$ cat src/rtl/uart_pkg.sv
// Shared UART receive types and helpers: FSM states, frame length and parity.
// Combinational helpers only; no latency or flow control of their own.
package uart_pkg;

    localparam int TIMER_W = 19;
    localparam int FRAME_W = 10;

    typedef enum logic [2:0] {
        ST_IDLE,
        ST_START,
        ST_DATA,
        ST_DONE,
        ST_BREAK
    } rx_state_t;

    typedef struct packed {
        logic perr;
        logic ferr;
        logic ovf;
    } rx_status_t;

    // Samples taken after the start bit: data bits, optional parity, stop.
    function automatic logic [3:0] frame_len(input logic eight, input logic pen);
        return 4'd8 + {3'b000, eight} + {3'b000, pen};
    endfunction

    // Parity bit the transmitter would have sent for this data word.
    function automatic logic parity_bit(input logic [7:0] data, input logic eight,
                                        input logic ohel);
        return (^data[6:0]) ^ (eight & data[7]) ^ ohel;
    endfunction

endpackage

$ cat src/rtl/rx_bit_timer.sv
// Free-running bit-time counter with clear; flags half-bit and full-bit points.
// Ticks are combinational from the counter; no backpressure.
module rx_bit_timer
    import uart_pkg::*;
(
    input  logic               clk,
    input  logic               rst,
    input  logic               clr,
    input  logic [TIMER_W-1:0] k,
    output logic               half_tick,
    output logic               bit_tick
);

    logic [TIMER_W-1:0] cnt;

    always_ff @(posedge clk or negedge rst) begin
        if (!rst) begin
            cnt <= '0;
        end else if (clr) begin
            cnt <= '0;
        end else begin
            cnt <= cnt + 1'b1;
        end
    end

    // Greater-or-equal so a k change mid-frame can never leave the counter
    // running past the match point.
    assign half_tick = (cnt >= (k >> 1));
    assign bit_tick  = (cnt >= (k - 1'b1));

endmodule

$ cat src/rtl/receive_engine.sv
// UART receiver: start detect, mid-bit sampling, parity/framing check, 1-deep hold.
// RxRdy rises 1 clock after the stop sample; unread data is overwritten and flagged via OVF.
module receive_engine
    import uart_pkg::*;
(
    input  logic               clk,
    input  logic               rst,
    input  logic               eight,
    input  logic               pen,
    input  logic               ohel,
    input  logic [TIMER_W-1:0] k,
    input  logic               Rx,
    input  logic               read,
    output logic               RxRdy,
    output logic [7:0]         UART_DS,
    output logic               PERR,
    output logic               FERR,
    output logic               OVF
);

    rx_state_t          state, state_nxt;
    logic               rx_meta, rx_sync;
    logic [3:0]         bit_cnt, bit_cnt_nxt;
    logic [FRAME_W-1:0] shreg;
    logic               shift_en;
    logic               timer_clr;
    logic               half_tick, bit_tick;
    logic [3:0]         n_len;
    logic [FRAME_W-1:0] frame;
    logic [7:0]         data_w;
    logic               par_rx, stop_rx;
    rx_status_t         status_q;

    // Synchronizer idles high so reset does not look like a start bit.
    always_ff @(posedge clk or negedge rst) begin
        if (!rst) begin
            rx_meta <= 1'b1;
            rx_sync <= 1'b1;
        end else begin
            rx_meta <= Rx;
            rx_sync <= rx_meta;
        end
    end

    rx_bit_timer u_timer (
        .clk       (clk),
        .rst       (rst),
        .clr       (timer_clr),
        .k         (k),
        .half_tick (half_tick),
        .bit_tick  (bit_tick)
    );

    assign n_len   = frame_len(eight, pen);
    assign frame   = shreg >> (4'd10 - n_len);
    assign data_w  = eight ? frame[7:0] : {1'b0, frame[6:0]};
    assign par_rx  = frame[n_len - 4'd2];
    assign stop_rx = frame[n_len - 4'd1];

    always_ff @(posedge clk or negedge rst) begin
        if (!rst) begin
            state   <= ST_IDLE;
            bit_cnt <= '0;
            shreg   <= '0;
        end else begin
            state   <= state_nxt;
            bit_cnt <= bit_cnt_nxt;
            if (shift_en) begin
                shreg <= {rx_sync, shreg[FRAME_W-1:1]};
            end
        end
    end

    always_comb begin
        state_nxt   = state;
        bit_cnt_nxt = bit_cnt;
        timer_clr   = 1'b0;
        shift_en    = 1'b0;
        case (state)
            ST_IDLE: begin
                timer_clr = 1'b1;
                if (!rx_sync) begin
                    state_nxt = ST_START;
                end
            end
            ST_START: begin
                if (half_tick) begin
                    timer_clr   = 1'b1;
                    bit_cnt_nxt = '0;
                    state_nxt   = rx_sync ? ST_IDLE : ST_DATA;
                end
            end
            ST_DATA: begin
                if (bit_tick) begin
                    timer_clr   = 1'b1;
                    shift_en    = 1'b1;
                    bit_cnt_nxt = bit_cnt + 4'd1;
                    if ((bit_cnt + 4'd1) >= n_len) begin
                        state_nxt = ST_DONE;
                    end
                end
            end
            ST_DONE: begin
                timer_clr = 1'b1;
                state_nxt = stop_rx ? ST_IDLE : ST_BREAK;
            end
            ST_BREAK: begin
                // A low stop bit may be a held break; wait for the line to rise.
                timer_clr = 1'b1;
                if (rx_sync) begin
                    state_nxt = ST_IDLE;
                end
            end
            default: begin
                timer_clr = 1'b1;
                state_nxt = ST_IDLE;
            end
        endcase
    end

    // Frame completion takes priority over a read in the same cycle.
    always_ff @(posedge clk or negedge rst) begin
        if (!rst) begin
            RxRdy    <= 1'b0;
            UART_DS  <= '0;
            status_q <= '0;
        end else if (state == ST_DONE) begin
            RxRdy         <= 1'b1;
            UART_DS       <= data_w;
            status_q.perr <= pen & (par_rx ^ parity_bit(data_w, eight, ohel));
            status_q.ferr <= ~stop_rx;
            status_q.ovf  <= RxRdy & ~read;
        end else if (read) begin
            RxRdy    <= 1'b0;
            status_q <= '0;
        end
    end

    assign PERR = status_q.perr;
    assign FERR = status_q.ferr;
    assign OVF  = status_q.ovf;

endmodule

$ cat config.mk
export PLATFORM = asap7
export DESIGN_NAME = receive_engine
export DESIGN_NICKNAME = d
export VERILOG_FILES = /design/src/rtl/uart_pkg.sv /design/src/rtl/rx_bit_timer.sv /design/src/rtl/receive_engine.sv
export SDC_FILE = /design/constraint.sdc
export NUM_CORES = 1
export LEC_CHECK = 0
export ABC_AREA = 1
export CORE_AREA = 1 1 12.5 12.7
export CORNER = BC
export CTS_CLUSTER_SIZE = 10
export DETAILED_ROUTE_END_ITERATION = 7
export DIE_AREA = 0 0 13.5 13.7
export DONT_BUFFER_PORTS = 1
export PLACE_DENSITY_LB_ADDON = 0.25
export SLEW_MARGIN = 20
export SYNTH_ARGS = -nofsm -noshare
export SYNTH_HDL_FRONTEND = slang
export SYNTH_SLANG_ARGS = --single-unit
$ cat constraint.sdc
# times in ps, capacitances in fF
create_clock -name clk -period 260 [get_ports clk]
set_input_delay 0 -clock clk [delete_from_list [all_inputs] [get_ports clk]]
set_output_delay 0 -clock clk [all_outputs]
set_load 3 [all_outputs]
==> flow_metrics.py, run 1 <==
metrics = {
    "outcome": {
        "outcome": "completed",
    },
    "synthesis": {
        "ys.flop_type": "DFFASRHQNx1",
        "syn_area_um2": 74.08,
        "syn_avg_cell_area_um2": 0.1220,
        "synthTopCellsByArea": "DFFASRHQNx1 (26%), NAND2x1 (8.7%), AOI21x1 (8.7%), OAI21x1 (8.7%), NOR2x1 (7.3%)",
        "syn_inst": 607,
        "ys_warn_count": 1,
        "synth_top_area_share": 0.2559,
        "synth_most_common_cell": "INVx1",
        "ys_ff_latch": 50,
        "async_reset_ff_frac": 1.000,
        "synth_top_area_cell": "DFFASRHQNx1",
        "synth_commonest_cells": "INVx1 (100), NAND2x1 (74), NOR2x1 (62)",
        "synth_cell_type_count": 35,
        "ys_seq_area_frac": 0.2559,
    },
    "worst_setup_path": {
        "critPathKind": "reg -> reg",
        "crit_path_top_delay_cell": "DFFASRHQNx1",
        "critPathLaunchType": "flop",
        "cp.required_ps": 292,
        "path_cells": "NOR2x1 > INVx1 > NAND3x1 > INVx1 > AND3x1 > AND3x1 > AND3x1 > NOR2x1 > NAND2x1 > NAND2x1 > INVx2 > OAI21x1 > OAI21x1",
        "crit_fanout": 5,
        "critPathLaunch": "u_timer.cnt[9]$_DFF_PN0_",
        "crit_top_cell": "AND3x1",
        "r2r_start": "u_timer.cnt[9]$_DFF_PN0_",
        "critPathCaptureType": "flop",
        "arrival_ps": 287,
        "slowest_delay_ps": 60,
    },
    "cts": {
        "htree_levels": 2,
        "cts_buffer_depth": 2,
        "clkLatencyLatePin_ps": 44,
        "cts_buffers": 5,
        "clock_sinks": 50,
        "cts_root_buffer": "BUFx4",
        "cts_tree": "built",
        "clk_pin_slew_ps": 22,
    },
    "placed_design": {
        "dp_hpwl_mm": 1.044,
        "io_buffers": 0,
        "place_congestion": 0.5671,
    },
    "sta": {
        "finalClockSkew_ps": 3.712,
        "post-route-min-period_ps": 255.6,
        "hold_violations": 0,
        "finalSetupViolCount": 0,
        "fmax_mhz": 3913,
        "slew_headroom": 0.4504,
        "finalCritPeriodShare": 0.9830,
        "slew_viol_final": 0,
        "worst_pin_slew_ps": 175.9,
    },
    "run": {
        "maxCapViolCount": 0,
    },
    "route": {
        "wl_mm": 1.242,
        "drt-m2-wl_um": 473,
        "antenna_left": 0,
        "drc": 0,
        "wl_per_cell_um": 1.580,
        "wl_m3_um": 667,
        "dr_total_vias": 4999,
        "via_per_inst": 6.360,
        "drt-initial-drc-count": 68,
        "firstDrtPassIters": 3,
        "wl_m4_um": 68,
    },
    "power": {
        "power.total_w": 0.0007488,
        "p_leak_nw": 49.10,
        "irDropWorstVdd_mv": 4.550,
        "netSwitchingFraction": 0.4579,
        "seq_power_share": 0.308,
        "p_int_w": 0.0004059,
        "switchingPower_w": 0.0003429,
        "power_density_nw_per_um2": 9108,
        "p_comb_frac": 0.489,
        "p_clk_frac": 0.203,
    },
    "floorplan": {
        "die_x_um": 13.50,
        "coreArea_um2": 132.9,
        "num_rows": 43,
        "num_io_pins": 38,
        "die-area_um2": 185.0,
        "start_util": 0.5574,
        "die_height_um": 13.70,
    },
    "cells_and_area": {
        "final_core_util": 0.6186,
        "finalNetCount": 725,
        "drive_gt1_frac": 0.2429,
        "n_antenna_cell": 0,
        "n_fill_cell": 752,
        "area_growth_pct": 10.98,
    },
    "min_path": {
        "hold_class": "in -> async",
    },
    "global_route": {
        "grt-ovfl-total": 0,
        "grtUsageTotal": 0.08515,
        "grt_start_max_net_pins": 51,
        "grt_pass1_vias": 4879,
        "grt_pass1_wl_mm": 2.128,
    },
}
[critical path: cells and delay by family (launching register included)]
kind | cells | cell delay (ps)
simple gates | 8 | 132
buf+inv | 3 | 30
flops | 1 | 60
compound gates | 2 | 18
[state kept, by name (all words and copies together), names as in the netlist]
signal,count
u_timer.cnt,19
shreg,10
UART_DS,8
bit_cnt,4
state,3
FERR,1
OVF,1
PERR,1
RxRdy,1
rx_meta,1
rx_sync,1
[final cells by class]
cell class | count | area (um2) | share of cell area
Tie cell | 50 | 2.187 | 0.02660
Timing Repair Buffer | 57 | 4.855 | 0.05905
Sequential cell | 50 | 18.95 | 0.2305
Clock inverter | 3 | 0.2479 | 0.003015
Clock buffer | 5 | 0.5103 | 0.006207
Tap cell | 86 | 2.508 | 0.03050
Inverter | 102 | 4.520 | 0.05497
Multi-Input combinational cell | 433 | 48.43 | 0.5891
[power by group through the flow]
stage	Combinational (W)	Clock, W	Sequential, W
3_3_place_gp	0.000346	0	0.000236
5_1_grt	0.000383	0.000162	0.000232
6_report	0.000366	0.000152	0.000231
2_1_floorplan	0.000319	0	0.000239
3_5_place_dp	0.000349	0	0.000236
4_1_cts	0.000364	0.000154	0.000231
[cells by family (layout without fill, tap and decap cells)]
| group | after synthesis | count (layout) | share of synthesized area |
|---|---|---|---|
| AOI/OAI and AO/OA | 162 | 162 | 0.2478 |
| DFF | 50 | 50 | 0.2559 |
| other | 1 | 50 | 0.0005904 |
| adders and majority gates | 2 | 2 | 0.003543 |
| xor gates and xnor gates | 36 | 36 | 0.07794 |
| buffers and inverters | 123 | 167 | 0.09230 |
| and+or+nand+nor | 233 | 233 | 0.3220 |
[per-stage QoR]
| stage | TNS [ps] | setup WS, ps | cells | hold WS [ps] | instance area (um2) |
|---|---|---|---|---|---|
| floorplan | 0 | 0.7687 | 656 | -25.79 | 76.41 |
| global placement | 0 | 8.273 | 755 | -15.99 | 79.72 |
| detailed placement | 0 | 3.435 | 755 | -16.14 | 79.72 |
| CTS | 0 | 5.029 | 783 | 0.1227 | 81.94 |
| global route | -1.079 | -1.079 | 786 | 5.018 | 82.22 |
| finish | 0 | 4.421 | 786 | 4.291 | 82.22 |
[path summary, 6_finish.rpt]
kind	depth (start not counted)	slack, ps	end
min in group clk	5	5	PERR$_DFFE_PN0P_
hold / removal	3	4	UART_DS[3]$_DFFE_PN0P_
hold reg to reg	1	32	rx_sync$_DFF_PN1_
setup / recovery	13	4	state[0]$_DFFE_PN0P_
max in group asynchronous	3	181	rx_sync$_DFF_PN1_
setup reg to reg	13	4	state[0]$_DFFE_PN0P_
[timing repair]
| item | CTS | global route |
|---|---|---|
| hold endpoints to repair | 57 | 7 |
| setup buffers | 0 | 2 |
| resized for setup | 0 | 2 |
| hold buffers | 20 | 1 |
| endpoints found under the setup margin | 0 | 2 |
[placed cells by master, fill, tap and decap left out, types with 16 or more instances in the layout]
cell type	netlist	layout
AO21x1	29	29
NAND2x1	74	73
BUFx3	2	33
AND2x2	24	24
NAND2x2	15	16
NAND3x1	16	16
NOR2x1	62	62
TIEHIx1	1	50
XOR2x2	29	29
BUFx2	11	21
DFFASRHQNx1	50	50
INVx1	100	98
AOI21x1	55	55
OAI21x1	55	55
[layer usage]
metal	share of wire	GRT usage	vias to the layer above
M1	-	-	2061
M2	0.38	0.1904	2742
M3	0.54	0.1866	164
M4	0.055	0.01699	32
M5	0.026	0.01676	0
M6	0	0	0
M7	0	0	-
No activity file was read; power rests on OpenSTA's default activity.
==> run 2: changes to the inputs <==
- ABC_CLOCK_PERIOD_IN_PS: default -> 290
- CORE_AREA: 1 1 12.5 12.7 -> 1 1 12.3 12.5
- DIE_AREA: 0 0 13.5 13.7 -> 0 0 13.3 13.5
- clock period: 260 -> 290 ps (I/O delays scaled with it)
==> run 2 against run 1 <==
Compared with the run above: critical path depth fell by 3; clock skew shrank 0.19 ps; cell area shrank 2.2%; non-clock buffer count is 19 lower; utilization up 1.2 points; critical path type unchanged; maximum frequency is 8.4% lower; flip-flop and latch count stayed put; final cell count decreased by 2.7%; first-iteration DRC count up 66%; register-to-register slack improved by 6 ps.
==> flow_metrics.py, run 2 (same netlist as run 1, synthesis figures left out) <==
metrics = {
    "outcome": {
        "outcome": "completed",
    },
    "worst_setup_path": {
        "critPathCaptureType": "flop",
        "path_cells": "NOR2x1 > AND3x1 > AND3x1 > NAND2x1 > NOR2x1 > AND3x1 > NAND2x1 > OR3x1 > XOR2x2 > AOI21x1",
        "crit_fanout": 4,
        "r2r_start": "u_timer.cnt[0]$_DFF_PN0_",
        "r2r_cells": 10,
        "critPathTopFamily": "simple AND/OR/NAND/NOR gates",
        "path_depth": 10,
        "critPathLaunch": "u_timer.cnt[0]$_DFF_PN0_",
        "cp-endpoint": "u_timer.cnt[16]$_DFF_PN0_",
        "critPathLaunchType": "flop",
        "critPathKind": "reg -> reg",
        "r2r_slack_ps": 11,
        "cp.required_ps": 321,
        "crit_path_top_delay_cell": "DFFASRHQNx1",
        "cp.buffers_inverters": 0,
        "crit_top_cell": "AND3x1",
        "slowest_delay_ps": 47,
        "arrival_ps": 310,
        "r2r_end": "u_timer.cnt[16]$_DFF_PN0_",
    },
    "sta": {
        "finalWorstSetupSlack_ps": 10.86,
        "rsz0062_at_grt": "false",
        "worst_pin_slew_ps": 158.6,
        "finalSetupViolCount": 0,
        "holdWs_ps": 3.837,
        "setup_tns_ps": 0,
        "fmax_mhz": 3582,
        "slew_viol_final": 0,
        "finalClockSkew_ps": 3.524,
        "slew_headroom": 0.5045,
        "post-route-min-period_ps": 279.1,
        "hold_violations": 0,
        "finalCritPeriodShare": 0.9625,
    },
    "cells_and_area": {
        "finalNetCount": 706,
        "final_cell_count_no_fill": 765,
        "top_register": "u_timer.cnt",
        "n_antenna_cell": 0,
        "reg_top3": "u_timer.cnt (19), shreg (10), UART_DS (8)",
        "area_growth_pct": 8.502,
        "final_common_cell": "INVx1",
        "largest_register_ffs": 19,
        "final_cell_mix": "INVx1 (100), NAND2x1 (74), NOR2x1 (62), OAI21x1 (55), AOI21x1 (55)",
        "drive_gt1_frac": 0.2144,
    },
    "cts": {
        "clock_sinks": 50,
        "htree_levels": 2,
        "cts_root_buffer": "BUFx4",
        "clk_pin_slew_ps": 23,
        "cts-resized-gates": 0,
        "cts_tree": "built",
        "clkLatencyLatePin_ps": 45,
        "cts_buffers": 5,
        "cts_buffer_depth": 2,
    },
    "power": {
        "p_clk_frac": 0.231,
        "seq_power_share": 0.296,
        "p_comb_frac": 0.473,
        "p_leak_nw": 46.45,
        "power_density_nw_per_um2": 8623,
        "switchingPower_w": 0.0003109,
        "netSwitchingFraction": 0.4485,
        "p_int_w": 0.0003822,
        "irDropWorstVdd_mv": 7.539,
    },
    "route": {
        "dr_total_vias": 5042,
        "wl_mm": 1.270,
        "drt-m2-wl_um": 502,
        "drc": 0,
        "wl_per_cell_um": 1.660,
        "drt-initial-drc-count": 113,
        "wl_m3_um": 634,
        "antenna_left": 0,
        "via_per_inst": 6.591,
        "wl_m4_um": 102,
        "firstDrtPassIters": 6,
    },
    "placed_design": {
        "dp_slack_ps": 16.19,
        "place_congestion": 0.5351,
        "dp_hpwl_mm": 1.051,
        "io_buffers": 0,
        "placed_cells": 736,
    },
    "run": {
        "maxCapViolCount": 0,
    },
    "floorplan": {
        "die_x_um": 13.30,
        "num_rows": 42,
        "die-area_um2": 179.6,
        "num_io_pins": 38,
        "start_util": 0.5816,
        "die_height_um": 13.50,
        "coreArea_um2": 127.4,
    },
    "global_route": {
        "grt_start_max_net_pins": 46,
        "grt-ovfl-total": 0,
        "grt_pass1_vias": 4826,
        "grtUsageTotal": 0.09067,
        "grt_pass1_wl_mm": 2.173,
    },
    "min_path": {
        "hold_class": "in -> async",
    },
}
==> run 2: changes by cell type in the layout (fill, tap and decap cells not counted), sizes merged <==
cell and delta:
BUF -18, INV -1
==> run 2: worst min-delay path: cells and delay by family <==
kind                   cells  cell delay [ps]
buffers and inverters      3               79
==> run 2: repair_timing <==
action                     4_1_cts  5_1_grt
setup buffers                    0        0
setup endpoints to repair        0        0
hold buffers                    21        0
hold endpoints to repair        57        0
==> run 2: layout make-up <==
type	instances	area (um2)
Tap cell	84	2.449
Clock inverter	2	0.1750
Clock buffer	6	0.7436
Sequential cell	50	18.95
Inverter	102	4.491
Timing Repair Buffer	38	3.135
Tie cell	50	2.187
Multi-Input combinational cell	433	48.25
Fill cell	666	46.99
==> run 2: worst min-delay path by stage <==
stage                             end  slack [ps]  cells past startpoint
3_3_place_gp   UART_DS[1]$_DFFE_PN0P_         -16                      0
3_5_place_dp   UART_DS[6]$_DFFE_PN0P_         -16                      0
5_1_grt              FERR$_DFFE_PN0P_           5                      5
4_1_cts              FERR$_DFFE_PN0P_           2                      5
6_report         state[2]$_DFFE_PN0P_           4                      3
2_1_floorplan       rx_meta$_DFF_PN1_         -26                      0
==> run 2: power groups by stage <==
| stage | sequential [W] | clock, W | combinational (W) |
|---|---|---|---|
| after floorplan | 0.000214 | 0 | 0.000286 |
| after CTS | 0.000205 | 0.000163 | 0.000328 |
| after detailed placement | 0.000211 | 0 | 0.000314 |
| after global placement | 0.000210 | 0 | 0.000311 |
| after global routing | 0.000207 | 0.000170 | 0.000343 |
| final | 0.000205 | 0.000160 | 0.000328 |
==> run 2: per-layer routing <==
layer  share of wire  vias up  track usage
M7                 0        -            0
M6                 0        0            0
M5             0.024        0      0.01486
M4             0.080       34      0.02118
M3              0.50      222       0.1885
M2              0.40     2762       0.2155
M1                 -     2024            -
==> run 2: stage by stage <==
| step | cell area (um2) | utilization | power (W) |
|---|---|---|---|
| floorplan | 76.22 | - | 0.0004999 |
| global placement | 77.93 | 0.6118 | 0.0005217 |
| detailed placement | 77.93 | 0.6118 | 0.0005249 |
| CTS | 80.38 | 0.6311 | 0.0006961 |
| global route | 80.38 | 0.6311 | 0.0007201 |
| finish | 80.38 | 0.6311 | 0.0006931 |
